**config.mk**
```make
export PLATFORM = ihp-sg13g2
export DESIGN_NAME = memorio_access
export DESIGN_NICKNAME = d
export VERILOG_FILES = /design/src/rtl/memorio_pkg.sv /design/src/rtl/memorio_lane.sv /design/src/rtl/memorio_access.sv
export SDC_FILE = /design/constraint.sdc
export NUM_CORES = 1
export LEC_CHECK = 0
export BUFFER_PORTS_ARGS = -buffer_cell sg13g2_buf_2
export CAP_MARGIN = 25
export CORE_ASPECT_RATIO = 1.4
export CORE_MARGIN = 22
export CORE_UTILIZATION = 50
export CTS_BUF_LIST = sg13g2_buf_8
export DETAILED_ROUTE_END_ITERATION = 7
export HOLD_SLACK_MARGIN = 0.1
export PLACE_DENSITY = 0.81
export SLEW_MARGIN = 10
export SYNTH_ARGS = -nofsm -noshare
export SYNTH_HDL_FRONTEND = slang
export SYNTH_SLANG_ARGS = --single-unit
```
**constraint.sdc**
```tcl
create_clock -name i_clock -period 1.66 [get_ports i_clock]
set_input_delay 0.332 -clock i_clock [delete_from_list [all_inputs] [get_ports i_clock]]
set_output_delay 0.332 -clock i_clock [all_outputs]
set_load 0.005 [all_outputs]
```
**src/rtl/memorio_pkg.sv**
```systemverilog
// Shared definitions for the memory-stage responder: width encodings, FSM states and
// the IO address-region pattern used by the controller.
package memorio_pkg;

  // Access width encodings; 2'b10 is reserved and rejected as a request error.
  localparam logic [1:0] W_BYTE = 2'b00;
  localparam logic [1:0] W_HALF = 2'b01;
  localparam logic [1:0] W_RSVD = 2'b10;
  localparam logic [1:0] W_WORD = 2'b11;

  // Upper 22 address bits the controller decodes as the IO region.
  localparam logic [21:0] IO_REGION_HIGH = 22'h3FFFFF;

  typedef enum logic [2:0] {
    StIdle,
    StRamIssue,
    StRamWait,
    StIoAccess,
    StDone
  } state_e;

  // Half accesses need an even address, word accesses a 4-byte aligned one.
  function automatic logic f_misaligned(input logic [1:0] width, input logic [1:0] addr_lo);
    return ((width == W_HALF) && addr_lo[0]) || ((width == W_WORD) && (addr_lo != 2'b00));
  endfunction

endpackage

```
**src/rtl/memorio_lane.sv**
```systemverilog
// Little-endian lane steering shared by the BRAM and IO paths: byte-enable mask,
// lane-replicated store data and aligned, sign/zero-extended load data.
module memorio_lane
  import memorio_pkg::*;
(
  input  logic [1:0]  i_width,
  input  logic [1:0]  i_addr_lo,
  input  logic        i_sign,
  input  logic [31:0] i_wdata,
  input  logic [31:0] i_rdata,
  output logic [3:0]  o_mask,
  output logic [31:0] o_wdata,
  output logic [31:0] o_rdata
);

  logic [7:0]  w_byte;
  logic [15:0] w_half;

  // Select the addressed byte and half-word out of the raw read word.
  always_comb begin
    w_byte = i_rdata[7:0];
    case (i_addr_lo)
      2'd0:    w_byte = i_rdata[7:0];
      2'd1:    w_byte = i_rdata[15:8];
      2'd2:    w_byte = i_rdata[23:16];
      default: w_byte = i_rdata[31:24];
    endcase
    w_half = i_addr_lo[1] ? i_rdata[31:16] : i_rdata[15:0];
  end

  // Decode width into mask, replicated store data and extended load data.
  always_comb begin
    o_mask  = 4'b0000;
    o_wdata = i_wdata;
    o_rdata = i_rdata;
    case (i_width)
      W_BYTE: begin
        o_mask  = 4'b0001 << i_addr_lo;
        o_wdata = {4{i_wdata[7:0]}};
        o_rdata = {{24{i_sign & w_byte[7]}}, w_byte};
      end
      W_HALF: begin
        o_mask  = i_addr_lo[1] ? 4'b1100 : 4'b0011;
        o_wdata = {2{i_wdata[15:0]}};
        o_rdata = {{16{i_sign & w_half[15]}}, w_half};
      end
      W_WORD: begin
        o_mask  = 4'b1111;
        o_wdata = i_wdata;
        o_rdata = i_rdata;
      end
      default: begin
        o_mask  = 4'b0000;
        o_wdata = i_wdata;
        o_rdata = i_rdata;
      end
    endcase
  end

endmodule

```
**src/rtl/memorio_access.sv**
```systemverilog
// Data-side responder for the controller's memory stage. Accepts one load/store per start
// pulse, drives the data BRAM or the IO bus and returns aligned load data with a done pulse.
// Optional IO abort on a stuck io_ready is enabled by defining MEMIO_TIMEOUT_EN.
module memorio_access
  import memorio_pkg::*;
#(
  parameter int unsigned RAM_AW     = 14,
  parameter int unsigned IO_TIMEOUT = 255
) (
  input  logic              i_clock,
  input  logic              i_reset,
  input  logic              i_start,
  input  logic              i_mem_read,
  input  logic              i_mem_write,
  input  logic              i_io_read,
  input  logic              i_io_write,
  input  logic [1:0]        i_width,
  input  logic              i_sign,
  input  logic [31:0]       i_addr,
  input  logic [31:0]       i_wdata,
  output logic [31:0]       o_rdata,
  output logic              o_done,
  output logic              o_busy,
  output logic              o_addr_err,
  output logic              o_io_timeout,
  output logic              o_ram_en,
  output logic [3:0]        o_ram_we,
  output logic [RAM_AW-1:0] o_ram_addr,
  output logic [31:0]       o_ram_wdata,
  input  logic [31:0]       i_ram_rdata,
  output logic [9:0]        o_io_addr,
  output logic              o_io_rd,
  output logic              o_io_wr,
  output logic [3:0]        o_io_be,
  output logic [31:0]       o_io_wdata,
  input  logic [31:0]       i_io_rdata,
  input  logic              i_io_ready
);

  state_e      r_state;
  state_e      w_state_next;
  logic        r_load;
  logic        r_store;
  logic [1:0]  r_width;
  logic        r_sign;
  logic [31:0] r_addr;
  logic [31:0] r_wdata;
  logic [31:0] r_rdata;
  logic        r_err;

  logic [3:0]  w_strobes;
  logic        w_req;
  logic        w_bad;
  logic        w_to_ram;
  logic [31:0] w_raw;
  logic [3:0]  w_mask;
  logic [31:0] w_lane_wdata;
  logic [31:0] w_lane_rdata;
  logic        w_limit;
  logic        w_unused;

  assign w_strobes = {i_mem_read, i_mem_write, i_io_read, i_io_write};
  // A start with no strobe at all is not a request.
  assign w_req     = (r_state == StIdle) && i_start && (w_strobes != 4'b0000);
  assign w_bad     = ($countones(w_strobes) > 1) || (i_width == W_RSVD) ||
                     f_misaligned(i_width, i_addr[1:0]);
  assign w_to_ram  = i_mem_read | i_mem_write;
  assign w_raw     = (r_state == StIoAccess) ? i_io_rdata : i_ram_rdata;

  // Address bits above the BRAM/IO windows and the timeout limit may go unused.
  assign w_unused  = ^{r_addr, IO_TIMEOUT};

  memorio_lane u_lane (
    .i_width   (r_width),
    .i_addr_lo (r_addr[1:0]),
    .i_sign    (r_sign),
    .i_wdata   (r_wdata),
    .i_rdata   (w_raw),
    .o_mask    (w_mask),
    .o_wdata   (w_lane_wdata),
    .o_rdata   (w_lane_rdata)
  );

`ifdef MEMIO_TIMEOUT_EN
  localparam int unsigned CntW = $clog2(IO_TIMEOUT + 1);

  logic [CntW-1:0] r_cnt;
  logic            r_tmo;

  // Limit hit on the last allowed cycle without io_ready; io_ready in that cycle wins.
  assign w_limit = (r_state == StIoAccess) && !i_io_ready &&
                   (r_cnt == CntW'(IO_TIMEOUT - 1));

  // Wait counter: cleared outside IO_ACCESS, counts cycles without io_ready inside it.
  always_ff @(posedge i_clock) begin
    if (i_reset || (r_state != StIoAccess)) begin
      r_cnt <= '0;
    end else if (!i_io_ready) begin
      r_cnt <= r_cnt + 1'b1;
    end
  end

  // Abort flag, set on timeout and cleared by each accepted request.
  always_ff @(posedge i_clock) begin
    if (i_reset) begin
      r_tmo <= 1'b0;
    end else if (w_req) begin
      r_tmo <= 1'b0;
    end else if (w_limit) begin
      r_tmo <= 1'b1;
    end
  end

  assign o_io_timeout = (r_state == StDone) && r_tmo;
`else
  assign w_limit      = 1'b0;
  assign o_io_timeout = 1'b0;
`endif

  // State register plus request latch and load-result capture.
  always_ff @(posedge i_clock) begin
    if (i_reset) begin
      r_state <= StIdle;
      r_load  <= 1'b0;
      r_store <= 1'b0;
      r_width <= 2'b00;
      r_sign  <= 1'b0;
      r_addr  <= '0;
      r_wdata <= '0;
      r_rdata <= '0;
      r_err   <= 1'b0;
    end else begin
      r_state <= w_state_next;
      if (w_req) begin
        r_load  <= i_mem_read | i_io_read;
        r_store <= i_mem_write | i_io_write;
        r_width <= i_width;
        r_sign  <= i_sign;
        r_addr  <= i_addr;
        r_wdata <= i_wdata;
        r_err   <= w_bad;
      end
      if (r_state == StRamWait) begin
        r_rdata <= w_lane_rdata;
      end else if ((r_state == StIoAccess) && i_io_ready && r_load) begin
        r_rdata <= w_lane_rdata;
      end else if (w_limit) begin
        r_rdata <= '0;
      end
    end
  end

  // Next-state decode.
  always_comb begin
    w_state_next = r_state;
    case (r_state)
      StIdle: begin
        if (w_req) begin
          if (w_bad) begin
            w_state_next = StDone;
          end else if (w_to_ram) begin
            w_state_next = StRamIssue;
          end else begin
            w_state_next = StIoAccess;
          end
        end
      end
      StRamIssue: w_state_next = r_load ? StRamWait : StDone;
      StRamWait:  w_state_next = StDone;
      StIoAccess: begin
        if (i_io_ready || w_limit) begin
          w_state_next = StDone;
        end
      end
      StDone:     w_state_next = StIdle;
      default:    w_state_next = StIdle;
    endcase
  end

  // Bus strobes and status outputs decoded from the current state.
  always_comb begin
    o_done      = (r_state == StDone);
    o_busy      = (r_state != StIdle);
    o_addr_err  = (r_state == StDone) && r_err;
    o_ram_en    = (r_state == StRamIssue);
    o_ram_we    = ((r_state == StRamIssue) && r_store) ? w_mask : 4'b0000;
    o_io_rd     = (r_state == StIoAccess) && r_load;
    o_io_wr     = (r_state == StIoAccess) && r_store;
    o_io_be     = (r_state == StIoAccess) ? w_mask : 4'b0000;
    o_rdata     = r_rdata;
    o_ram_addr  = r_addr[RAM_AW+1:2];
    o_ram_wdata = w_lane_wdata;
    o_io_addr   = r_addr[9:0];
    o_io_wdata  = w_lane_wdata;
  end

endmodule

```
### Word level (Yosys, flattened, before mapping)

Cells that the tools add are included.

| storage, ports and cells | value |
|---|---|
| register bits | 89 |
| bits of input ports | 139 |

| operators by class | value |
|---|---|
| add/subtract/negate cells | 3 |
| order comparisons | 1 |
| eq/ne operators | 13 |
| shift-type cells | 1 |
| muxes and demuxes | 17 |
| bitwise logic cells | 5 |
| reductions and logical operators | 21 |

Operators by type and width:

| cell | count |
|---|---|
| $pmux 32 s2 | 2 |
| $mux 32 | 3 |
| $pmux 8 s3 | 1 |
| $mux 16 | 1 |
| $mux 3 | 4 |
| $mux 4 | 3 |
| $pmux 3 s4 | 1 |
| $pmux 4 s3 | 1 |
| $logic_and 1x1->1 | 10 |
| $eq 2x2->1 const B | 4 |
| $eq 2x1->1 const B | 3 |
| $eq 3x2->1 const B | 2 |
| $add 1x1->2 | 2 |
| $logic_not 2->1 | 2 |
| $ne 2x2->1 const B | 2 |
| $reduce_bool 2->1 | 2 |
| $reduce_bool 4->1 | 1 |
| $shl 1x2->4 const A | 1 |
| $add 2x2->3 | 1 |
| $eq 3x1->1 const B | 1 |
| $eq 3x3->1 const B | 1 |
| $gt 3x1->1 const B | 1 |
| $logic_not 3->1 | 1 |
| $logic_or 1x1->1 | 3 |
| other kinds (5) | 8 |

### Logic depth before layout (Yosys ltp)

Gate-level depths: netlist of the first run.

| logic depth | value |
|---|---|
| depth in word-level cells | 8 |
| gate-level depth with buffers | 9 |
| depth with buffers taken out | 6 |

### By module

A second synthesis of the first run with hierarchy kept.

| unflattened totals | value |
|---|---|
| cells, all modules | 704 |
| area, all modules | 10332.4 um^2 |

By module, submodules not included:

| module | instances | cells each | area an instance (um^2) | seq. area each (um^2) |
|---|---|---|---|---|
| memorio_access | 1 | 507 | 8384.3 | 4360.0 |
| memorio_lane | 1 | 197 | 1948.1 | 0.0 |

### Worst setup path after synthesis of the first run

Ideal clock, no wire load.

| path | value |
|---|---|
| path kind | register -> register |
| from | register r_width[0] |
| to | register r_rdata[5] (netlist: o_rdata[5]) |
| setup time | 138 ps |
| arrival | 1026 ps |
| data required time | 1522 ps |
| slack | 496 ps |
| stages on the path, launching flop included | 9 |
| period minus slack after synthesis | 1164 ps |
| cell sequence | dfrbpq_1 > buf_16 > or2_1 > buf_8 > nor3_2 > buf_8 > nand3_1 > and4_1 > a221oi_1 |

| between the ends | value |
|---|---|
| word-level cells in the longest chain between the ends | 4 |
| elaborated cells between the ends (all ways) | 5 |
| those cells by class | 1 x eq/ne; 3 x mux; 1 x reduce/logical |

RTL lines:

| item | RTL line | RTL |
|---|---|---|
| from (decl) | memorio_access.sv:44 | `logic [1:0] r_width;` |
| from (signal assigned) | memorio_access.sv:137 | `r_width <= i_width;` |
| $eq 2x1->1 or $logic_not 2->1 (tied branches) | memorio_lane.sv:36 | `case (i_width)` |
| $pmux 32 s2 (*) | memorio_lane.sv:36 |  |
| $mux 32 | memorio_access.sv:145 | `end else if ((r_state == StIoAccess) && i_io_ready && r_load) begin` |
| $mux 32 (*) | memorio_access.sv:143 | `if (r_state == StRamWait) begin` |
| to (signal assigned) | memorio_access.sv:144 | `r_rdata <= w_lane_rdata;` |
| to (signal assigned) | memorio_access.sv:146 | `r_rdata <= w_lane_rdata;` |
| to (decl) | memorio_access.sv:48 | `logic [31:0] r_rdata;` |

Every way passes the cells marked *; elsewhere a longest branch is shown, timed or not. The select of a mux whose other input is x is not followed.
A chain may end at the register's enable or synchronous reset.

### Worst setup path after layout of the first run

| path | value |
|---|---|
| from | register r_state[0] |
| to | output o_io_be[1] |

| between the ends | value |
|---|---|
| word-level cells in the longest chain between the ends | 2 |

RTL lines:

| item | RTL line | RTL |
|---|---|---|
| from (decl) | memorio_access.sv:40 | `state_e r_state;` |
| from (signal assigned) | memorio_access.sv:123 | `r_state <= StIdle;` |
| from (signal assigned) | memorio_access.sv:133 | `r_state <= w_state_next;` |
| $eq 3x2->1 | memorio_access.sv:189 | `o_io_be = (r_state == StIoAccess) ? w_mask : 4'b0000;` |
| $mux 4 | memorio_access.sv:189 |  |
| to (decl) | memorio_access.sv:34 | `output logic [3:0] o_io_be,` |

No other way between the ends.

==> results.py, run 1 <==
metrics = {
    "grt": {
        "use_metal4": 0.00537,
        "grt_pass1_wl_mm": 39.5,
        "grt_start_max_net_pins": 17,
        "gr-total-overflow": 0,
        "busiest_layer": "Metal2",
        "use_metal2": 0.267,
        "grt_pass1_vias": 5426,
        "grt_antenna_before_repair": 0,
        "grt_util_metal3": 0.158,
        "grt_use_total": 0.105,
    },
    "setup_path": {
        "r2r_cells": 7,
        "start_kind": "flip-flop",
        "endpoint_kind": "primary output",
        "startpoint": "r_state[0]",
        "criticalPathCategory": "flip-flop to primary output",
        "r2r_setup_slack_ns": 0.17,
        "crit_fanout": 8,
        "regToRegEndpoint": "o_rdata[13]",
        "critPathRequiredTime_ns": 1.33,
        "critPathArrivalTime_ns": 1.23,
        "rr_startpoint": "r_state[0]",
    },
    "clock_network": {
        "cts_buffers": 17,
        "cts_max_level": 4,
        "cts_root_buffer": "buf_8",
        "cts_sinks": 89,
        "cts_tree": "built",
        "path_clk_slew_ns": 0.03,
        "clk_latency_ns": 0.23,
        "clock_path_buffers": 2,
    },
    "route": {
        "remaining_drc_errors": 0,
        "drt-metal2-wl_mm": 13.9,
        "viasPerCell": 5.48,
        "first_iter_violations": 293,
        "num_vias": 5415,
        "drt_wl_total_mm": 26.8,
        "drt-pass1-iter-count": 5,
        "wire_per_inst_um": 27.1,
        "wl_metal4_mm": 1.24,
        "dr_wl_metal3_mm": 11.7,
        "ant_nets": 0,
    },
    "finish": {
        "fin_util": 0.673,
        "nFillCells": 1048,
        "antenna_cells": 0,
        "drive_gt1_frac": 0.293,
        "fin_cells": 989,
        "multi_input_area_um2": 4330,
        "ff_latch_area_um2": 4360,
        "nNetsFinal": 1123,
        "syn_to_final_growth_pct": 31.8,
    },
    "timing": {
        "hold_ws_ns": 0.273,
        "drv_fanout": 1,
        "tns_ns": 0,
        "fin_crit_sh": 0.942,
        "max_freq_mhz": 639,
        "setup_violations": 0,
        "rsz0062_at_grt": "no",
        "period_minus_slack_ns": 1.56,
        "finalHoldViolations": 0,
        "drv_slew": 0,
        "relSlewSlack": 0.836,
        "worst_pin_slew_ns": 0.410,
        "finClkSkew_ns": 0.00467,
    },
    "placed_design": {
        "portBuffers": 256,
        "place.gp.congestion": 0.613,
        "dp.cells": 964,
        "hpwlAfterDp_mm": 23.1,
    },
    "worst_hold_path": {
        "hp-class": "primary input to flip-flop",
        "worstHoldEndpoint": "r_wdata[27]",
        "hold_start": "i_wdata[27]",
        "hold_path_depth": 3,
    },
    "logic_synthesis": {
        "synth.distinct_cells": 34,
        "syn_area_per_cell_um2": 15.3,
        "syn-cell-area_um2": 9810,
        "ys_seq_area_frac": 0.445,
        "ys_ff_latch": 89,
        "syn_inst": 642,
        "synth-main-ff-cell": "dfrbpq_1",
        "yosysWarnings": 1,
    },
    "job": {
        "maxCapViolations": 0,
    },
    "die": {
        "die_y_um": 210,
        "io_pins": 274,
        "rows": 43,
        "initial_core_util": 0.511,
        "die-area_um2": 34000,
        "die_w_um": 162,
        "taps": 0,
        "core_area_um2": 19200,
    },
    "pwr": {
        "ir_drop_v": 0.0113,
        "power.leakage_nw": 451,
        "power_density_nw_per_um2": 424,
    },
    "run_status": {
        "outcome": "finished with violations",
        "violations": "max-fanout violations",
    },
}
[Yosys cell counts, types with 10 or more instances]
cell type,n,area [um2]
o21ai_1,18,163
nand2_1,117,849
dfrbpq_1,89,4360
mux2_1,50,907
a221oi_1,34,494
nor2_1,20,145
nand3_1,16,145
a21oi_1,82,744
and2_1,13,118
inv_1,38,207
buf_1,79,573
buf_2,10,90.7
a22oi_1,19,206
[repair_timing]
action	4_1_cts	5_1_grt
setup buffers	0	1
hold buffers	0	0
gates resized for setup	0	3
setup endpoints to repair	0	7
[report_power, final]
group          internal, W  total, W  switching (W)
Sequential         0.00314   0.00323      0.0000854
Combinational     0.000452  0.000956       0.000504
Clock             0.000758   0.00130       0.000539
[through the flow]
step                setup slack [ns]  cell area (um2)  power, W
finish                        0.0961            12900   0.00548
detailed placement             0.190            12500   0.00421
global placement               0.217            12500   0.00419
global route                 0.00486            12900   0.00571
CTS                           0.0221            12900   0.00551
floorplan                      0.496            10400   0.00377
[cell type report]
| cell class | count | area share |
|---|---|---|
| Inverter | 38 | 0.0160 |
| Tie cell | 90 | 0.0505 |
| Clock buffer | 17 | 0.0310 |
| Sequential cell | 89 | 0.337 |
| Clock inverter | 7 | 0.00295 |
| Multi-Input combinational cell | 413 | 0.335 |
| Timing Repair Buffer | 335 | 0.227 |
[critical path, stage by stage (launching register included)]
cell      delay [ns]
dfrbpq_1        0.27
nand3b_1        0.15
buf_4           0.14
buf_1           0.15
buf_1           0.13
nor2_1          0.08
buf_2           0.09
[per-layer routing]
metal	vias up	part of all wire
Metal5	-	0
Metal4	0	0.046
Metal3	170	0.44
Metal2	2396	0.52
Metal1	2849	-
[worst max path at each step]
stage / end / slack (ns) / cells past startpoint
after detailed placement: o_rdata[13] / 0.19 / 7
after floorplan: o_rdata[5] / 0.50 / 8
after global routing: o_io_be[1] / 0.005 / 6
after global placement: o_rdata[13] / 0.22 / 7
final: o_io_be[1] / 0.1 / 6
after CTS: o_ram_we[2] / 0.02 / 6
[cells in the final DEF (no fill, tap or decap)]
cell type	n
buf_2	261
nand2_1	116
dfrbpq_1	89
tiehi	89
a21oi_1	82
buf_1	71
mux2_1	50
inv_1	45
a221oi_1	34
nor2_1	20
a22oi_1	19
o21ai_1	18
buf_8	18
nand3_1	16
and2_1	13
or2_1	8
and4_1	8
nor3_2	4
nor2_2	3
nor3_1	3
or3_1	3
nor2b_1	2
nand2b_1	2
nand4_1	2
a21o_1	2
and3_1	2
buf_4	2
nand3b_1	1
nand2_2	1
nand2b_2	1
or4_1	1
nor4_1	1
mux4_1	1
tielo	1
[sequential cells by signal, indices dropped and copies added, names as in the netlist]
register,flops
r_state,3
r_err,1
o_rdata,32
r_load,1
r_width,2
r_wdata,32
r_sign,1
r_addr,16
r_store,1
[kinds of logic (layout without fill, tap and decap cells)]
kind of cell / count (synthesis) / count (layout) / synth area share
mux: 51 / 51 / 0.0964
compound gates: 155 / 155 / 0.166
simple gates: 207 / 207 / 0.177
flops: 89 / 89 / 0.445
other cells: 2 / 90 / 0.00148
buf+inv: 138 / 397 / 0.114
(Power assumes the default switching activity.)
==> run 2: changes to the inputs <==
--- a/config.mk
+++ b/config.mk
@@ -5,6 +5,7 @@
 export SDC_FILE = /design/constraint.sdc
 export NUM_CORES = 1
 export LEC_CHECK = 0
+export ABC_AREA = 1
 export BUFFER_PORTS_ARGS = -buffer_cell sg13g2_buf_2
 export CAP_MARGIN = 25
 export CORE_ASPECT_RATIO = 1.4
==> results.py, run 2 <==
metrics = {
    "run_status": {
        "outcome": "finished with violations",
        "violations": "max-fanout violations",
    },
    "route": {
        "drt_wl_total_mm": 27.2,
        "viasPerCell": 5.08,
        "ant_nets": 0,
        "first_iter_violations": 294,
        "remaining_drc_errors": 0,
        "num_vias": 5538,
        "drt-pass1-iter-count": 4,
        "wire_per_inst_um": 25.0,
    },
    "timing": {
        "max_freq_mhz": 638,
        "worst_pin_slew_ns": 0.417,
        "finClkSkew_ns": 0.00425,
        "finalHoldViolations": 0,
        "setup_violations": 0,
        "drv_fanout": 1,
        "hold_ws_ns": 0.283,
        "period_minus_slack_ns": 1.57,
        "drv_slew": 0,
        "fin_crit_sh": 0.944,
        "setup_ws_ns": 0.0937,
        "relSlewSlack": 0.834,
    },
    "logic_synthesis": {
        "synthSimpleGateAreaFrac": 0.194,
        "yosysTopAreaCell": "dfrbpq_1",
        "synth.most_common_cell": "o21ai_1",
        "synth.area.top_cells": "dfrbpq_1, o21ai_1, a21oi_1",
        "syn-cell-area_um2": 9910,
        "yosysWarnings": 1,
        "synth_compound_area_frac": 0.221,
        "ys_ff_latch": 89,
        "synth.distinct_cells": 33,
        "ys_seq_area_frac": 0.440,
        "syn_area_per_cell_um2": 13.4,
        "synth_common_cells": "o21ai_1, a21oi_1, buf_1, inv_1, dfrbpq_1",
        "synth-main-ff-cell": "dfrbpq_1",
        "synth_top_area_share": 0.440,
        "synth_comb_area_leader": "compound AO/OA/AOI/OAI gates",
        "synthXorXnorAreaFrac": 0,
        "syn_inst": 741,
        "synth_mux_area_frac": 0.00732,
    },
    "grt": {
        "grt_pass1_vias": 5530,
        "grt_use_total": 0.105,
        "gr-total-overflow": 0,
        "grt_start_max_net_pins": 17,
        "grt_pass1_wl_mm": 39.5,
        "grt_antenna_before_repair": 0,
    },
    "die": {
        "die_w_um": 163,
        "taps": 0,
        "io_pins": 274,
        "die-area_um2": 34300,
        "initial_core_util": 0.514,
        "die_y_um": 211,
        "core_area_um2": 19300,
        "rows": 43,
    },
    "clock_network": {
        "cts_sinks": 89,
        "cts_buffers": 17,
        "clock_path_buffers": 2,
        "cts_root_buffer": "buf_8",
        "cts_tree": "built",
        "clk_latency_ns": 0.23,
        "path_clk_slew_ns": 0.03,
        "cts_max_level": 4,
    },
    "setup_path": {
        "critPathArrivalTime_ns": 1.67,
        "critPathRequiredTime_ns": 1.76,
        "endpoint_kind": "flip-flop",
        "worstPathCellList": "nand3_1, buf_8, nand2_1, nand3_1, nand3_1, nand2_2, nor3_2, buf_2, nor3_1, nor2b_1",
        "start_kind": "flip-flop",
        "slowest_delay_ns": 0.23,
        "criticalPathCategory": "flip-flop to flip-flop",
        "path_common_cell": "nand3_1",
        "crit_fanout": 8,
        "critical_path.slowest_cell": "dfrbpq_1",
    },
    "pwr": {
        "power_w": 0.00585,
        "power.leakage_nw": 439,
        "ir_drop_v": 0.00680,
        "power_density_nw_per_um2": 443,
    },
    "finish": {
        "antenna_cells": 0,
        "fin_cells": 1090,
        "layout_commonest_cell": "buf_2",
        "final_cell_mix": "buf_2, o21ai_1, a21oi_1, inv_1",
        "syn_to_final_growth_pct": 33.3,
        "nNetsFinal": 1224,
        "drive_gt1_frac": 0.302,
        "final_area_um2": 13200,
    },
    "worst_hold_path": {
        "hp-class": "flip-flop to flip-flop",
    },
    "placed_design": {
        "pre_cts_slack_ns": 0.141,
        "place.gp.congestion": 0.613,
        "post_dp_cell_area_um2": 12800,
        "hpwlAfterDp_mm": 23.1,
        "dp.cells": 1065,
        "portBuffers": 256,
    },
    "job": {
        "maxCapViolations": 0,
    },
}
-- run 2: changes by cell type after synthesis, moves of 20 or more --
cell      previous run  this run
o21ai_1             18       123
nand2_1            117        62
inv_1               38        90
mux2_1              50         4
a221oi_1            34         2
a21oi_1             82       105
nand2b_1             2        24
nor2_1              20        40
-- run 2: worst paths after layout --
kind,from,endpoint,slack [ns],cells after the start
hold reg to reg,r_wdata[31],r_wdata[31],0.28,2
setup / recovery,r_state[0],o_rdata[16],0.09,10
hold / removal,r_wdata[31],r_wdata[31],0.28,2
setup reg to reg,r_state[0],o_rdata[16],0.09,10
-- run 2: power by group --
group,switching (W),internal [W]
Sequential,0.0000999,0.00321
Clock,0.000549,0.000758
Combinational,0.000675,0.000553
-- run 2: cell families (layout without fill, tap and decap cells) --
kind of cell,after synthesis,in the layout
buffers and inverters,193,454
multiplexers,4,4
AO/OA/AOI/OAI,237,237
AND/OR/NAND/NOR,216,216
other,2,90
flip-flops,89,89
-- run 2: critical path, delay by kind of cell, from the launching register on --
kind / cells / cell delay [ns]
AND/OR/NAND/NOR: 8 / 0.88
buffers and inverters: 2 / 0.34
flip-flops: 1 / 0.23
-- run 2: cell type report --
| class | count | area (um2) |
|---|---|---|
| Inverter | 92 | 508 |
| Clock inverter | 7 | 38.1 |
| Tie cell | 90 | 653 |
| Clock buffer | 17 | 401 |
| Sequential cell | 89 | 4360 |
| Fill cell | 1059 | 6060 |
| Timing Repair Buffer | 338 | 3060 |
| Multi-Input combinational cell | 457 | 4190 |
-- run 2: per-layer routing --
| layer | routed length, um | vias up | GRT usage |
|---|---|---|---|
| Metal2 | 15100 | 2387 | 0.278 |
| Metal4 | 599 | 0 | 0 |
| Metal3 | 11500 | 105 | 0.154 |
| Metal5 | 0 | - | 0 |
| Metal1 | - | 3046 | - |
-- run 2: what timing repair did --
item,CTS,global route
hold endpoints to repair,0,0
pin swaps,1,0
setup endpoints to repair,4,17
setup buffers,1,0
resized for setup,0,5
hold buffers,0,0
gates cloned,0,0
-- run 2: through the flow --
stage                     TNS, ns   util
after floorplan                 0      -
final                           0  0.686
after global routing      -0.0214  0.686
after CTS                       0  0.685
after global placement          0  0.661
after detailed placement        0  0.662
==> run 3: changes to the inputs <==
--- a/config.mk
+++ b/config.mk
@@ -6,7 +6,7 @@
 export NUM_CORES = 1
 export LEC_CHECK = 0
 export ABC_AREA = 1
-export BUFFER_PORTS_ARGS = -buffer_cell sg13g2_buf_2
+export BUFFER_PORTS_ARGS = -buffer_cell sg13g2_buf_4
 export CAP_MARGIN = 25
 export CORE_ASPECT_RATIO = 1.4
 export CORE_MARGIN = 22
@@ -15,6 +15,7 @@
 export DETAILED_ROUTE_END_ITERATION = 7
 export HOLD_SLACK_MARGIN = 0.1
 export PLACE_DENSITY = 0.81
+export RECOVER_POWER = 100
 export SLEW_MARGIN = 10
 export SYNTH_ARGS = -nofsm -noshare
 export SYNTH_HDL_FRONTEND = slang
==> results.py, run 3 (synthesis gave the netlist of run 2 again) <==
metrics = {
    "grt": {
        "grt_pass1_vias": 5674,
        "grt_use_total": 0.108,
        "grt_antenna_before_repair": 0,
        "grt_util_metal3": 0.160,
        "busiest_layer": "Metal2",
        "use_metal2": 0.281,
        "grt_start_max_net_pins": 17,
        "gr-total-overflow": 0,
        "use_metal4": 0.00248,
        "grt_pass1_wl_mm": 40.5,
    },
    "timing": {
        "tns_ns": 0,
        "setup_violations": 0,
        "fin_crit_sh": 0.924,
        "max_freq_mhz": 652,
        "period_minus_slack_ns": 1.53,
        "worst_pin_slew_ns": 0.398,
        "relSlewSlack": 0.841,
        "rsz0062_at_grt": "no",
        "drv_fanout": 1,
        "finClkSkew_ns": 0.0112,
        "finalHoldViolations": 0,
        "drv_slew": 0,
        "hold_ws_ns": 0.282,
    },
    "clock_network": {
        "cts_root_buffer": "buf_8",
        "cts_max_level": 4,
        "clock_path_buffers": 2,
        "clk_latency_ns": 0.24,
        "cts_buffers": 17,
        "cts_hold_buf": 0,
        "cts_sinks": 89,
        "path_clk_slew_ns": 0.03,
        "cts_tree": "built",
    },
    "finish": {
        "final_cell_mix": "buf_4, o21ai_1, a21oi_1, inv_1",
        "final_area_um2": 14400,
        "nNetsFinal": 1227,
        "antenna_cells": 0,
        "drive_gt1_frac": 0.187,
        "syn_to_final_growth_pct": 45.4,
        "layout_commonest_cell": "buf_4",
    },
    "setup_path": {
        "criticalPathCategory": "flip-flop to primary output",
        "slowest_delay_ns": 0.23,
        "critical_path.slowest_cell": "dfrbpq_2",
        "critPathArrivalTime_ns": 1.20,
        "endpoint_kind": "primary output",
        "crit_fanout": 8,
        "worstPathCellList": "nor2_2, buf_1, nand2_1, o21ai_1, buf_4",
        "r2r_cells": 11,
        "critPathRequiredTime_ns": 1.33,
        "start_kind": "flip-flop",
    },
    "route": {
        "wire_per_inst_um": 25.5,
        "wl_metal4_um": 805,
        "drt_wl_total_mm": 27.9,
        "num_vias": 5718,
        "drt-pass1-iter-count": 4,
        "dr_wl_metal3_mm": 12.0,
        "first_iter_violations": 389,
        "ant_nets": 0,
        "remaining_drc_errors": 0,
        "drt-metal2-wl_mm": 15.1,
        "viasPerCell": 5.23,
    },
    "die": {
        "die-area_um2": 34300,
        "die_y_um": 211,
        "die_w_um": 163,
        "taps": 0,
        "initial_core_util": 0.514,
        "rows": 43,
        "io_pins": 274,
        "core_area_um2": 19300,
    },
    "run_status": {
        "violations": "max-fanout violations",
        "outcome": "finished with violations",
    },
    "worst_hold_path": {
        "hp-class": "flip-flop to flip-flop",
        "hold_path_depth": 2,
    },
    "pwr": {
        "ir_drop_v": 0.00705,
        "power_density_nw_per_um2": 417,
        "power_w": 0.00601,
        "power.leakage_nw": 381,
    },
    "job": {
        "maxCapViolations": 0,
    },
    "placed_design": {
        "place.gp.congestion": 0.618,
        "hpwlAfterDp_mm": 23.7,
        "post_dp_cell_area_um2": 14000,
        "portBuffers": 256,
    },
}
-- run 3: cell count changes in the layout (fill, tap and decap cells not counted), moves of 2 or more --
cell / before / now
buf_2: 273 / 6
buf_1: 58 / 84
nor3_1: 17 / 23
nor2_2: 4 / 2
nor3_2: 11 / 5
dlygate4sd2_1: 0 / 89
buf_8: 24 / 17
buf_4: 0 / 156
dlygate4sd1_1: 0 / 6
nor2_1: 40 / 42
-- run 3: final cells by class --
class / count / area, um2
fill: 1001 / 4870
clock buffer: 17 / 401
inverter: 92 / 504
clock inverter: 7 / 38.1
tie: 90 / 653
timing repair buffer: 341 / 4310
sequential: 89 / 4360
multi-input combinational: 457 / 4140
-- run 3: metal layers --
| metal | vias up | share of wire |
|---|---|---|
| Metal5 | - | 0 |
| Metal3 | 115 | 0.43 |
| Metal4 | 0 | 0.029 |
| Metal1 | 3050 | - |
| Metal2 | 2553 | 0.54 |
-- run 3: worst paths after layout --
check / slack [ns] / startpoint / end
worst max-delay path: 0.13 / r_width[1] / o_io_wdata[9]
worst max register to register: 0.16 / r_state[2] / o_rdata[4]
worst min register to register: 0.28 / r_addr[10] / r_addr[10]
worst min-delay path: 0.28 / r_addr[10] / r_addr[10]
-- run 3: timing repair --
action / CTS / global route
setup buffers: 0 / 4
gates resized for setup: 0 / 5
setup endpoints to repair: 0 / 29
-- run 3: metrics by stage --
step / instances / util / worst slack (ns)
floorplan: 829 / - / 0.334
global placement: 1065 / 0.728 / 0.187
detailed placement: 1065 / 0.728 / 0.152
CTS: 1089 / 0.750 / 0.00289
global route: 1093 / 0.747 / 0.00335
finish: 1093 / 0.747 / 0.126
-- run 3: power by group --
| group | switching [W] | total, W | internal [W] |
|---|---|---|---|
| clock | 0.000572 | 0.00133 | 0.000759 |
| sequential | 0.0000925 | 0.00331 | 0.00321 |
| combinational | 0.000675 | 0.00137 | 0.000700 |
| total | 0.00134 | 0.00601 | 0.00467 |
-- run 3: critical path: cells and delay by family, from the launching register on --
kind                   cells  cell delay, ns
DFF                        1            0.23
buffers and inverters      2            0.36
and+or+nand+nor            2            0.27
AOI/OAI and AO/OA          1            0.10
